`config.mk`:
```
export PLATFORM = ihp-sg13g2
export DESIGN_NAME = fn_arbiter_flat
export DESIGN_NICKNAME = d
export VERILOG_FILES = /design/src/rtl/fn_arb_pkg.sv /design/src/rtl/fn_arbiter_if.sv /design/src/rtl/fn_arbiter_chk.sv /design/src/rtl/fn_pipe.sv /design/src/rtl/fn_arbiter.sv /design/src/flat_wrapper.sv
export SDC_FILE = /design/constraint.sdc
export NUM_CORES = 1
export LEC_CHECK = 0
export ABC_CLOCK_PERIOD_IN_PS = 1150
export BUFFER_PORTS_ARGS = -buffer_cell sg13g2_buf_2
export CORE_AREA = 22 22 98 101
export DETAILED_ROUTE_END_ITERATION = 16
export DIE_AREA = 0 0 120 123
export GPL_ROUTABILITY_DRIVEN = 0
export SYNTH_ARGS = -nofsm -noshare
export SYNTH_HDL_FRONTEND = slang
export SYNTH_SLANG_ARGS = --single-unit
```
`constraint.sdc`:
```
create_clock -name clk -period 1.15 [get_ports clk]
set_input_delay 0.0575 -clock clk [delete_from_list [all_inputs] [get_ports clk]]
set_output_delay 0.0575 -clock clk [all_outputs]
set_load 0.005 [all_outputs]
```
`src/rtl/fn_arb_pkg.sv`:
```
// fn_arb_pkg
//   Shared constants, types and helpers for the two-requester logic-function
//   arbiter (fn_arbiter) and its two-stage datapath (fn_pipe).
//   The result type {f1, f2} depends on WIDTH. It is therefore declared inside
//   fn_arbiter, which owns the WIDTH parameter.
package fn_arb_pkg;

  localparam int unsigned NREQ    = 2;  // number of requesters
  localparam int unsigned MAX_OUT = 2;  // credits per requester (= response FIFO depth)

  typedef logic       id_t;   // requester index travelling with each operation
  typedef logic [1:0] cnt_t;  // credit / FIFO occupancy, 0..2

  // Turns a {valid, id} pair into a per-requester one-hot strobe.
  function automatic logic [NREQ-1:0] id_decode(input logic v, input id_t id);
    return {v & id, v & ~id};
  endfunction

endpackage

```
`src/rtl/fn_arbiter_if.sv`:
```
// fn_arbiter_if
//   Bundles both requesters' operand handshakes and both response handshakes.
//   master : requester side (drives reqK_valid/a/b/c and rspK_ready)
//   slave  : arbiter side   (drives reqK_ready and rspK_valid/f1/f2)
interface fn_arbiter_if #(parameter int unsigned WIDTH = 1);

  logic             req0_valid, req0_ready;
  logic [WIDTH-1:0] req0_a, req0_b, req0_c;
  logic             req1_valid, req1_ready;
  logic [WIDTH-1:0] req1_a, req1_b, req1_c;
  logic             rsp0_valid, rsp0_ready;
  logic [WIDTH-1:0] rsp0_f1, rsp0_f2;
  logic             rsp1_valid, rsp1_ready;
  logic [WIDTH-1:0] rsp1_f1, rsp1_f2;

  modport master (
    output req0_valid, req0_a, req0_b, req0_c, rsp0_ready,
    output req1_valid, req1_a, req1_b, req1_c, rsp1_ready,
    input  req0_ready, rsp0_valid, rsp0_f1, rsp0_f2,
    input  req1_ready, rsp1_valid, rsp1_f1, rsp1_f2
  );

  modport slave (
    input  req0_valid, req0_a, req0_b, req0_c, rsp0_ready,
    input  req1_valid, req1_a, req1_b, req1_c, rsp1_ready,
    output req0_ready, rsp0_valid, rsp0_f1, rsp0_f2,
    output req1_ready, rsp1_valid, rsp1_f1, rsp1_f2
  );

endinterface

```
`src/rtl/fn_arbiter_chk.sv`:
```
// fn_arbiter_chk
//   Property checker for fn_arbiter. It flags any response-FIFO write that
//   lands in a full FIFO without a read in the same cycle.
//   Ports: clk, rst_n, ovf (one flag per requester)
module fn_arbiter_chk
  import fn_arb_pkg::*;
(
  input logic            clk,
  input logic            rst_n,
  input logic [NREQ-1:0] ovf
);

  // Credits bound the in-flight plus buffered results at the FIFO depth, so this never fires.
  a_no_fifo_overflow: assert property (@(posedge clk) disable iff (!rst_n) ovf == {NREQ{1'b0}});

endmodule

```
`src/rtl/fn_pipe.sv`:
```
// fn_pipe
//   Two-stage datapath: stage 1 registers f1 = a | b (plus c), stage 2
//   registers f1 and f2 = f1 & c. A valid bit and the requester id ride along.
//   There is no backpressure: upstream credits guarantee space downstream.
//   Ports: clk, rst_n (async, active-low)
//          in_v, in_id, in_a, in_b, in_c     issue side
//          out_v, out_id, out_f1, out_f2     stage-2 result
module fn_pipe
  import fn_arb_pkg::*;
#(
  parameter int unsigned WIDTH = 1
) (
  input  logic             clk,
  input  logic             rst_n,
  input  logic             in_v,
  input  id_t              in_id,
  input  logic [WIDTH-1:0] in_a,
  input  logic [WIDTH-1:0] in_b,
  input  logic [WIDTH-1:0] in_c,
  output logic             out_v,
  output id_t              out_id,
  output logic [WIDTH-1:0] out_f1,
  output logic [WIDTH-1:0] out_f2
);

  logic             s1_v_d, s1_v_q, s2_v_d, s2_v_q;
  id_t              s1_id_d, s1_id_q, s2_id_d, s2_id_q;
  logic [WIDTH-1:0] s1_f1_d, s1_f1_q, s1_c_d, s1_c_q;
  logic [WIDTH-1:0] s2_f1_d, s2_f1_q, s2_f2_d, s2_f2_q;

  // Next-state for both pipeline stages.
  always_comb begin
    s1_v_d  = in_v;
    s1_id_d = in_id;
    s1_f1_d = in_a | in_b;
    s1_c_d  = in_c;
    s2_v_d  = s1_v_q;
    s2_id_d = s1_id_q;
    s2_f1_d = s1_f1_q;
    s2_f2_d = s1_f1_q & s1_c_q;
  end

  // Pipeline registers; reset clears valids and data.
  always_ff @(posedge clk or negedge rst_n) begin
    if (!rst_n) begin
      s1_v_q  <= 1'b0;
      s1_id_q <= 1'b0;
      s1_f1_q <= {WIDTH{1'b0}};
      s1_c_q  <= {WIDTH{1'b0}};
      s2_v_q  <= 1'b0;
      s2_id_q <= 1'b0;
      s2_f1_q <= {WIDTH{1'b0}};
      s2_f2_q <= {WIDTH{1'b0}};
    end else begin
      s1_v_q  <= s1_v_d;
      s1_id_q <= s1_id_d;
      s1_f1_q <= s1_f1_d;
      s1_c_q  <= s1_c_d;
      s2_v_q  <= s2_v_d;
      s2_id_q <= s2_id_d;
      s2_f1_q <= s2_f1_d;
      s2_f2_q <= s2_f2_d;
    end
  end

  assign out_v  = s2_v_q;
  assign out_id = s2_id_q;
  assign out_f1 = s2_f1_q;
  assign out_f2 = s2_f2_q;

endmodule

```
`src/rtl/fn_arbiter.sv`:
```
// fn_arbiter
//   Two-requester arbiter/sequencer for the f1 = a|b, f2 = f1&c pipeline.
//   Grants at most one operand triple per cycle into fn_pipe, then routes each
//   result into a 2-entry response FIFO for the requester that issued it.
//   Issue is credit-limited, so a FIFO can never overflow.
//   Ports: clk, rst_n (async, active-low), bus (fn_arbiter_if.slave)
//   Build option: FN_ARB_FIXED_PRIO_EN selects fixed priority, where requester 0
//   always wins and there is no pointer register. The default is round-robin.
module fn_arbiter
  import fn_arb_pkg::*;
#(
  parameter int unsigned WIDTH = 1
) (
  input logic         clk,
  input logic         rst_n,
  fn_arbiter_if.slave bus
);

  typedef struct packed {
    logic [WIDTH-1:0] f1;
    logic [WIDTH-1:0] f2;
  } rsp_t;

  logic [NREQ-1:0]  req_valid_s, rsp_ready_s, elig_s, acc_s, pop_s, wr_s, ovf_s;
  logic             gnt_v_s;
  id_t              gnt_id_s;
  logic [WIDTH-1:0] sel_a_s, sel_b_s, sel_c_s;
  logic             pipe_v_s;
  id_t              pipe_id_s;
  logic [WIDTH-1:0] pipe_f1_s, pipe_f2_s;
  rsp_t             wdata_s;

  cnt_t cnt_d [NREQ], cnt_q [NREQ];    // credits: in flight + buffered
  cnt_t fcnt_d[NREQ], fcnt_q[NREQ];    // FIFO occupancy
  rsp_t head_d[NREQ], head_q[NREQ];    // FIFO entry 0; always the oldest
  rsp_t tail_d[NREQ], tail_q[NREQ];    // FIFO entry 1

  assign req_valid_s = {bus.req1_valid, bus.req0_valid};
  assign rsp_ready_s = {bus.rsp1_ready, bus.rsp0_ready};

`ifndef FN_ARB_FIXED_PRIO_EN
  id_t ptr_d, ptr_q;  // requester that wins the next tie
`endif

  // Eligibility and grant selection.
  always_comb begin
    for (int k = 0; k < NREQ; k++) begin
      elig_s[k] = req_valid_s[k] && (cnt_q[k] < cnt_t'(MAX_OUT));
    end
    gnt_v_s  = |elig_s;
    gnt_id_s = 1'b0;
`ifdef FN_ARB_FIXED_PRIO_EN
    if (elig_s[0]) begin
      gnt_id_s = 1'b0;
    end else begin
      gnt_id_s = 1'b1;
    end
`else
    case (elig_s)
      2'b11:   gnt_id_s = ptr_q;
      2'b10:   gnt_id_s = 1'b1;
      2'b01:   gnt_id_s = 1'b0;
      default: gnt_id_s = 1'b0;
    endcase
    // The pointer moves past whoever was just granted.
    if (gnt_v_s) begin
      ptr_d = ~gnt_id_s;
    end else begin
      ptr_d = ptr_q;
    end
`endif
  end

  // Operand mux toward the pipeline.
  always_comb begin
    if (gnt_id_s) begin
      sel_a_s = bus.req1_a;
      sel_b_s = bus.req1_b;
      sel_c_s = bus.req1_c;
    end else begin
      sel_a_s = bus.req0_a;
      sel_b_s = bus.req0_b;
      sel_c_s = bus.req0_c;
    end
  end

  assign acc_s          = id_decode(gnt_v_s, gnt_id_s);
  assign bus.req0_ready = acc_s[0];
  assign bus.req1_ready = acc_s[1];

  fn_pipe #(.WIDTH(WIDTH)) u_pipe (
    .clk    (clk),
    .rst_n  (rst_n),
    .in_v   (gnt_v_s),
    .in_id  (gnt_id_s),
    .in_a   (sel_a_s),
    .in_b   (sel_b_s),
    .in_c   (sel_c_s),
    .out_v  (pipe_v_s),
    .out_id (pipe_id_s),
    .out_f1 (pipe_f1_s),
    .out_f2 (pipe_f2_s)
  );

  assign wr_s       = id_decode(pipe_v_s, pipe_id_s);
  assign wdata_s.f1 = pipe_f1_s;
  assign wdata_s.f2 = pipe_f2_s;

  // Credit counters and response FIFOs. A read is applied before a write, so a full FIFO may read and write in one cycle.
  always_comb begin
    for (int k = 0; k < NREQ; k++) begin
      pop_s[k]  = (fcnt_q[k] != 2'd0) && rsp_ready_s[k];
      ovf_s[k]  = wr_s[k] && (fcnt_q[k] == 2'd2) && !pop_s[k];
      cnt_d[k]  = cnt_q[k];
      fcnt_d[k] = fcnt_q[k];
      head_d[k] = head_q[k];
      tail_d[k] = tail_q[k];
      case ({acc_s[k], pop_s[k]})
        2'b10:   cnt_d[k] = cnt_q[k] + 2'd1;
        2'b01:   cnt_d[k] = cnt_q[k] - 2'd1;
        default: cnt_d[k] = cnt_q[k];
      endcase
      // Case key: {occupancy, write, read}.
      case ({fcnt_q[k], wr_s[k], pop_s[k]})
        4'b00_10: begin head_d[k] = wdata_s; fcnt_d[k] = 2'd1; end
        4'b01_10: begin tail_d[k] = wdata_s; fcnt_d[k] = 2'd2; end
        4'b01_01: fcnt_d[k] = 2'd0;
        4'b01_11: head_d[k] = wdata_s;
        4'b10_01: begin head_d[k] = tail_q[k]; fcnt_d[k] = 2'd1; end
        4'b10_11: begin head_d[k] = tail_q[k]; tail_d[k] = wdata_s; end
        default:  fcnt_d[k] = fcnt_q[k];
      endcase
    end
  end

  // State registers; reset discards everything in flight or buffered.
  always_ff @(posedge clk or negedge rst_n) begin
    if (!rst_n) begin
      for (int k = 0; k < NREQ; k++) begin
        cnt_q[k]  <= 2'd0;
        fcnt_q[k] <= 2'd0;
        head_q[k] <= {(2 * WIDTH){1'b0}};
        tail_q[k] <= {(2 * WIDTH){1'b0}};
      end
`ifndef FN_ARB_FIXED_PRIO_EN
      ptr_q <= 1'b0;
`endif
    end else begin
      for (int k = 0; k < NREQ; k++) begin
        cnt_q[k]  <= cnt_d[k];
        fcnt_q[k] <= fcnt_d[k];
        head_q[k] <= head_d[k];
        tail_q[k] <= tail_d[k];
      end
`ifndef FN_ARB_FIXED_PRIO_EN
      ptr_q <= ptr_d;
`endif
    end
  end

  assign bus.rsp0_valid = (fcnt_q[0] != 2'd0);
  assign bus.rsp0_f1    = head_q[0].f1;
  assign bus.rsp0_f2    = head_q[0].f2;
  assign bus.rsp1_valid = (fcnt_q[1] != 2'd0);
  assign bus.rsp1_f1    = head_q[1].f1;
  assign bus.rsp1_f2    = head_q[1].f2;

  fn_arbiter_chk u_chk (
    .clk   (clk),
    .rst_n (rst_n),
    .ovf   (ovf_s)
  );

endmodule

```
`src/flat_wrapper.sv`:
```
// flat-port wrapper written by rule: the top's interface ports become plain ports
module fn_arbiter_flat import fn_arb_pkg::*;
#(
  parameter int unsigned WIDTH = 1
)
  (clk, rst_n, bus_req0_valid, bus_req0_a, bus_req0_b, bus_req0_c, bus_rsp0_ready, bus_req1_valid, bus_req1_a, bus_req1_b, bus_req1_c, bus_rsp1_ready, bus_req0_ready, bus_rsp0_valid, bus_rsp0_f1, bus_rsp0_f2, bus_req1_ready, bus_rsp1_valid, bus_rsp1_f1, bus_rsp1_f2);
  fn_arbiter_if #(.WIDTH(WIDTH)) bus_i ();
  input logic clk;
  input logic rst_n;
  input wire logic [$bits(bus_i.req0_valid)-1:0] bus_req0_valid;
  input wire logic [$bits(bus_i.req0_a)-1:0] bus_req0_a;
  input wire logic [$bits(bus_i.req0_b)-1:0] bus_req0_b;
  input wire logic [$bits(bus_i.req0_c)-1:0] bus_req0_c;
  input wire logic [$bits(bus_i.rsp0_ready)-1:0] bus_rsp0_ready;
  input wire logic [$bits(bus_i.req1_valid)-1:0] bus_req1_valid;
  input wire logic [$bits(bus_i.req1_a)-1:0] bus_req1_a;
  input wire logic [$bits(bus_i.req1_b)-1:0] bus_req1_b;
  input wire logic [$bits(bus_i.req1_c)-1:0] bus_req1_c;
  input wire logic [$bits(bus_i.rsp1_ready)-1:0] bus_rsp1_ready;
  output wire logic [$bits(bus_i.req0_ready)-1:0] bus_req0_ready;
  output wire logic [$bits(bus_i.rsp0_valid)-1:0] bus_rsp0_valid;
  output wire logic [$bits(bus_i.rsp0_f1)-1:0] bus_rsp0_f1;
  output wire logic [$bits(bus_i.rsp0_f2)-1:0] bus_rsp0_f2;
  output wire logic [$bits(bus_i.req1_ready)-1:0] bus_req1_ready;
  output wire logic [$bits(bus_i.rsp1_valid)-1:0] bus_rsp1_valid;
  output wire logic [$bits(bus_i.rsp1_f1)-1:0] bus_rsp1_f1;
  output wire logic [$bits(bus_i.rsp1_f2)-1:0] bus_rsp1_f2;
  assign bus_i.req0_valid = bus_req0_valid;
  assign bus_i.req0_a = bus_req0_a;
  assign bus_i.req0_b = bus_req0_b;
  assign bus_i.req0_c = bus_req0_c;
  assign bus_i.rsp0_ready = bus_rsp0_ready;
  assign bus_i.req1_valid = bus_req1_valid;
  assign bus_i.req1_a = bus_req1_a;
  assign bus_i.req1_b = bus_req1_b;
  assign bus_i.req1_c = bus_req1_c;
  assign bus_i.rsp1_ready = bus_rsp1_ready;
  assign bus_req0_ready = bus_i.req0_ready;
  assign bus_rsp0_valid = bus_i.rsp0_valid;
  assign bus_rsp0_f1 = bus_i.rsp0_f1;
  assign bus_rsp0_f2 = bus_i.rsp0_f2;
  assign bus_req1_ready = bus_i.req1_ready;
  assign bus_rsp1_valid = bus_i.rsp1_valid;
  assign bus_rsp1_f1 = bus_i.rsp1_f1;
  assign bus_rsp1_f2 = bus_i.rsp1_f2;
  fn_arbiter #(.WIDTH(WIDTH)) u_core (.clk(clk), .rst_n(rst_n), .bus(bus_i));
endmodule
```
==> impl_metrics.toml, run 1 <==
[routing]
finalWirelength_mm = 3.53
drc = 0
vias_per_cell = 6.14
metal2_length_mm = 1.89
wl_metal3_mm = 1.61
vias = 983
routedWlPerCell_um = 22.1
ant_nets = 0
wl_metal4_um = 27
dr.pass1.iters = 4
drt_iter0_markers = 49

[yosys]
synth_nets = 140
yosysSeqAreaShare_pct = 54.6
synth-seq-cells = 25
syn_avg_cell_area_um2 = 17.5
synth_flop_cell = "dfrbpq_1"
syn-cell-area_mm2 = 0.00224
synth_cells = 128
yosysWarnings = 1
ys_types = 25

[global_routing]
busiest_layer = "Metal2"
grt_use_metal2_pct = 8.95
antenna_found_initial = 0
grtUsagemetal3_pct = 5.97
grt_pass1_vias = 1027
grt_overflow_total = 0
grt_use_metal4_pct = 0
grt_pass1_wl_mm = 5.95
grt_usage_pct = 3.65
grt_max_degree = 9

[final_layout]
antenna_cells = 0
area_growth_pct = 12.9
drive_gt1_share_pct = 17.5
final_area_mm2 = 0.00253
instances_no_fill = 160
fin_util_pct = 44.2
finalNetCount = 171

[floorplan]
die_y_um = 123
die_w_um = 120
tapCellCount = 0
rows = 20
die_area_mm2 = 0.0148
core_area_mm2 = 0.00573
start_util_pct = 39.1
top_level_ports = 20

[timing]
rsz0062_at_grt = "no"
clock_skew_ns = 0.00347
max_freq_ghz = 0.975
worst_slew_pin_slew_ns = 0.300
hold_viol = 0
tns_ns = 0
drv_fanout = 0
setup_violations = 0
post-route-period-util_pct = 89.2
slew_violations = 0
slew_headroom_pct = 88.0
period_needed_ns = 1.03

[critical_path]
crit_path_end_kind = "primary output"
cpMaxStageDelayCell = "dfrbpq_1"
crit_path_max_fanout = 5
crit_chain = "nand2b_2 > o21ai_1 > buf_1 > inv_1 > buf_2"
critPathMaxStageDelay_ns = 0.20
cp.required_ns = 1.09
start_kind = "register"
critical_path_arrival_ns = 0.97
crit_type = "register to primary output"

[clock_network]
clockBufferDepth = 2
clock_latency_ns = 0.19
clkTransAtPathRegs_ns = 0.05
cts_tree = "built"
cts_max_level = 2
cts-hold-fix-buffers = 0
cts.sinks = 25
cts_resized = 0
cts_setup_buffers = 0
cts_buffers = 5
cts_root_buffer = "buf_4"

[place]
dp_hpwl_mm = 2.75
place.port_buffers = 19
place_inst = 152
placed_area_mm2 = 0.00244

[flow_run]
maxCapViolations = 0

[hold_path]
hold_class = "input port to register"

[pwr]
ir_drop_mv = 15.0
cellPowerDensity_mw_per_mm2 = 878
p_leak_nw = 212

[status]
status = "finished clean"
[routing by layer]
layer	share of wire [%]	up-vias
Metal1	-	525
Metal3	46	10
Metal4	0.76	0
Metal5	0	-
Metal2	54	448
[placed cells by master, fill, tap and decap left out]
master	instances
or3_1	2
xnor2_1	5
nand2b_2	2
a21oi_1	9
dfrbpq_1	25
buf_1	9
buf_4	5
a21o_1	2
o21ai_1	15
a22oi_1	4
a221oi_1	4
buf_2	19
nand2b_1	7
nor2_1	5
inv_1	9
a21oi_2	1
nand3b_1	2
nor2b_1	5
or2_1	4
nand3_1	1
nand2_2	1
nand2_1	10
nor3_1	7
and2_1	3
mux2_1	4
[layout make-up]
cell class              count  area (um^2)
inverters                   6         32.7
repair buffers             28          238
clock buffers               5         72.6
fillers                   347         3200
multi-input cells          93          949
flip-flops and latches     25         1220
clock inverters             3         16.3
[synthesized netlist by cell type (2+ instances only)]
cell type / number / share of area, %
buf_1: 2 / 0.65
a22oi_1: 4 / 1.9
nand2b_1: 7 / 2.8
mux2_1: 4 / 3.2
or2_1: 4 / 1.6
nand2_1: 10 / 3.2
nor2b_1: 5 / 2.0
and2_1: 3 / 1.2
nand3b_1: 2 / 1.1
o21ai_1: 15 / 6.1
nor3_1: 7 / 2.8
nor2_1: 5 / 1.6
nand2b_2: 2 / 1.3
a221oi_1: 4 / 2.6
a21oi_1: 9 / 3.6
xnor2_1: 5 / 3.2
dfrbpq_1: 25 / 55
inv_1: 6 / 1.5
or3_1: 2 / 1.1
a21o_1: 2 / 1.1
[through the flow]
step / setup WS (ns) / hold WS (ns) / total power, W
floorplan: 0.289 / 0.155 / 0.00175
global placement: 0.255 / 0.186 / 0.00186
detailed placement: 0.216 / 0.184 / 0.00188
CTS: 0.102 / 0.0373 / 0.00224
global route: 0.0232 / 0.0393 / 0.00232
finish: 0.125 / 0.0461 / 0.00222
[worst paths after layout]
path                                                       from                              to  slack [ns]  cells after the start
worst min register to register  u_core.u_pipe.s1_id_q$_DFF_PN0_  u_core.u_pipe.out_id$_DFF_PN0_        0.20                      0
max in group asynchronous                                 rst_n  u_core.bus.rsp0_f2$_DFFE_PN0P_        0.77                      2
worst min-delay path                             bus_req0_valid  u_core.u_pipe.s1_v_q$_DFF_PN0_        0.05                      3
min in group asynchronous                                 rst_n     u_core.cnt_q[1]$_DFFE_PN0P_        0.08                      1
worst max-delay path                u_core.cnt_q[3]$_DFFE_PN0P_                  bus_req1_ready        0.12                      5
worst max register to register   u_core.u_pipe.out_id$_DFF_PN0_  u_core.bus.rsp0_f2$_DFFE_PN0P_        0.21                      4
[report_power, final]
| group | internal [W] | switching [W] | total, W |
|---|---|---|---|
| registers | 0.00140 | 0.0000822 | 0.00149 |
| logic | 0.000199 | 0.000186 | 0.000386 |
| clock network | 0.000168 | 0.000185 | 0.000354 |
| total | 0.00177 | 0.000454 | 0.00222 |
[sequential cells by signal (all words and copies together), names as in the netlist]
register and cells:
u_core.tail_q 4, u_core.cnt_q 4, u_core.u_pipe.out_f1 1, u_core.u_pipe.s1_v_q 1, u_core.u_pipe.s1_c_q 1, u_core.bus.rsp1_f2 1, u_core.bus.rsp0_f2 1, u_core.u_pipe.s1_id_q 1
u_core.bus.rsp0_f1 1, u_core.u_pipe.s1_f1_q 1, u_core.u_pipe.out_f2 1, u_core.fcnt_q 4, u_core.ptr_q 1, u_core.u_pipe.out_v 1, u_core.u_pipe.out_id 1, u_core.bus.rsp1_f1 1
[cells by family (layout without fill, tap and decap cells)]
family	count (synthesis)	after routing	synth area share, %
buf+inv	10	42	3.15
flops	25	25	54.6
compound gates	35	35	16.0
mux	4	4	3.23
xor+xnor	5	5	3.23
simple gates	49	49	19.8
[worst max-delay path: cells and delay by family, from the launching register on]
kind | cells | cell delay (ns)
simple gates | 1 | 0.14
buf+inv | 3 | 0.31
flops | 1 | 0.20
compound gates | 1 | 0.13
(Power assumes the default switching activity.)
==> run 2, diff against run 1 <==
CELL_PAD_IN_SITES_DETAIL_PLACEMENT = 1   (was default)
CELL_PAD_IN_SITES_GLOBAL_PLACEMENT = 1   (was default)
PLACE_DENSITY_LB_ADDON = 0.1   (was default)
==> impl_metrics.toml, run 2 (same netlist as run 1, synthesis figures left out) <==
[timing]
drv_fanout = 0
slew_headroom_pct = 88.5
post-route-period-util_pct = 90.2
tns_ns = 0
max_freq_ghz = 0.964
setup_violations = 0
rsz0062_at_grt = "no"
worst_slew_pin_slew_ns = 0.288
period_needed_ns = 1.04
slew_violations = 0
clock_skew_ns = 0.00484
hold_viol = 0

[floorplan]
start_util_pct = 39.1
rows = 20
tapCellCount = 0
core_area_mm2 = 0.00573
die_area_mm2 = 0.0148
top_level_ports = 20
die_w_um = 120
die_y_um = 123

[final_layout]
layout_common_cells = "dfrbpq_1, buf_2, o21ai_1"
area_growth_pct = 12.2
layout_commonest_cell = "dfrbpq_1"
fin_util_pct = 43.9
antenna_cells = 0
biggestRegsByFlops = "u_core.cnt_q (4), u_core.fcnt_q (4), u_core.tail_q (4)"
drive_gt1_share_pct = 17.7
finalNetCount = 169

[critical_path]
crit_family = "buffers and inverters"
reg2reg_from = "u_core.u_pipe.out_id$_DFF_PN0_"
crit_chain = "nand2b_2 > o21ai_1 > buf_1 > inv_1 > buf_2"
timing.critical_path.from = "u_core.cnt_q[3]$_DFFE_PN0P_"
cpMaxStageDelayCell = "dfrbpq_1"
crit_path_max_fanout = 5
start_kind = "register"
crit_buf_inv = 3
crit_type = "register to primary output"
critical_path_arrival_ns = 0.98
crit_path_end_kind = "primary output"
cp.required_ns = 1.09
critPathMaxStageDelay_ns = 0.19

[global_routing]
grt_usage_pct = 3.96
antenna_found_initial = 0
grt_overflow_total = 0
grt_max_degree = 9
grt_pass1_vias = 1039
grt_pass1_wl_mm = 6.38

[clock_network]
cts_max_level = 2
cts_buffers = 5
cts-hold-fix-buffers = 0
clkTransAtPathRegs_ns = 0.05
cts_setup_buffers = 0
cts_root_buffer = "buf_4"
cts_tree = "built"
clockBufferDepth = 2
cts_resized = 0
cts.sinks = 25
clock_latency_ns = 0.20

[routing]
routedWlPerCell_um = 24.9
drt_iter0_markers = 82
vias = 962
dr.pass1.iters = 4
metal2_length_mm = 2.27
ant_nets = 0
vias_per_cell = 6.09
top_layer_used = "Metal4"
wl_metal4_um = 38
drc = 0
finalWirelength_mm = 3.94
wl_metal3_mm = 1.63

[place]
dp_hpwl_mm = 3.06
place.port_buffers = 19

[pwr]
ir_drop_mv = 9.29
p_leak_nw = 199
cellPowerDensity_mw_per_mm2 = 886

[hold_path]
hold_class = "input port to register"
hold_start = "bus_req1_b"

[flow_run]
maxCapViolations = 0

[status]
status = "finished clean"
## run 2: power breakdown
group	total [W]	switching [W]	internal, W
logic	0.000381	0.000182	0.000199
registers	0.00149	0.0000827	0.00140
clock network	0.000364	0.000195	0.000169
total	0.00223	0.000460	0.00177
## run 2: per-stage QoR
step | cell area, um^2 | worst slack (ns) | total power, W | instances | hold WS [ns]
after detailed placement | 2430 | 0.206 | 0.00189 | 150 | 0.185
after global placement | 2430 | 0.204 | 0.00187 | 150 | 0.185
final | 2520 | 0.113 | 0.00223 | 158 | 0.0459
after floorplan | 2240 | 0.289 | 0.00175 | 128 | 0.155
after global routing | 2520 | 0.00408 | 0.00234 | 158 | 0.0355
after CTS | 2520 | 0.0784 | 0.00225 | 158 | 0.0410
## run 2: path summary, 6_finish.rpt
check	end	slack (ns)	depth (start not counted)
worst max-delay path	bus_req1_ready	0.11	5
worst min-delay path	u_core.u_pipe.s1_f1_q$_DFF_PN0_	0.05	3
worst max register to register	u_core.bus.rsp0_f2$_DFFE_PN0P_	0.18	4
worst min register to register	u_core.u_pipe.out_v$_DFF_PN0_	0.19	0
max in group asynchronous	u_core.fcnt_q[3]$_DFFE_PN0P_	0.80	2
min in group asynchronous	u_core.cnt_q[0]$_DFFE_PN0P_	0.06	1
## run 2: worst min-delay path, delay by kind of cell
kind,cells,cell delay [ns]
AOI/OAI and AO/OA,1,0.04
buffers and inverters,1,0.05
and+or+nand+nor,1,0.03
## run 2: layout make-up
class | count | area [um^2]
Inverter | 6 | 32.7
Clock inverter | 3 | 16.3
Sequential cell | 25 | 1220
Multi-Input combinational cell | 93 | 949
Fill cell | 404 | 3220
Clock buffer | 5 | 72.6
Timing Repair Buffer | 26 | 223
## run 2: routing by layer
metal / track usage, % / vias up
Metal5: 0 / -
Metal4: 0 / 0
Metal3: 5.82 / 8
Metal1: - / 529
Metal2: 10.5 / 425
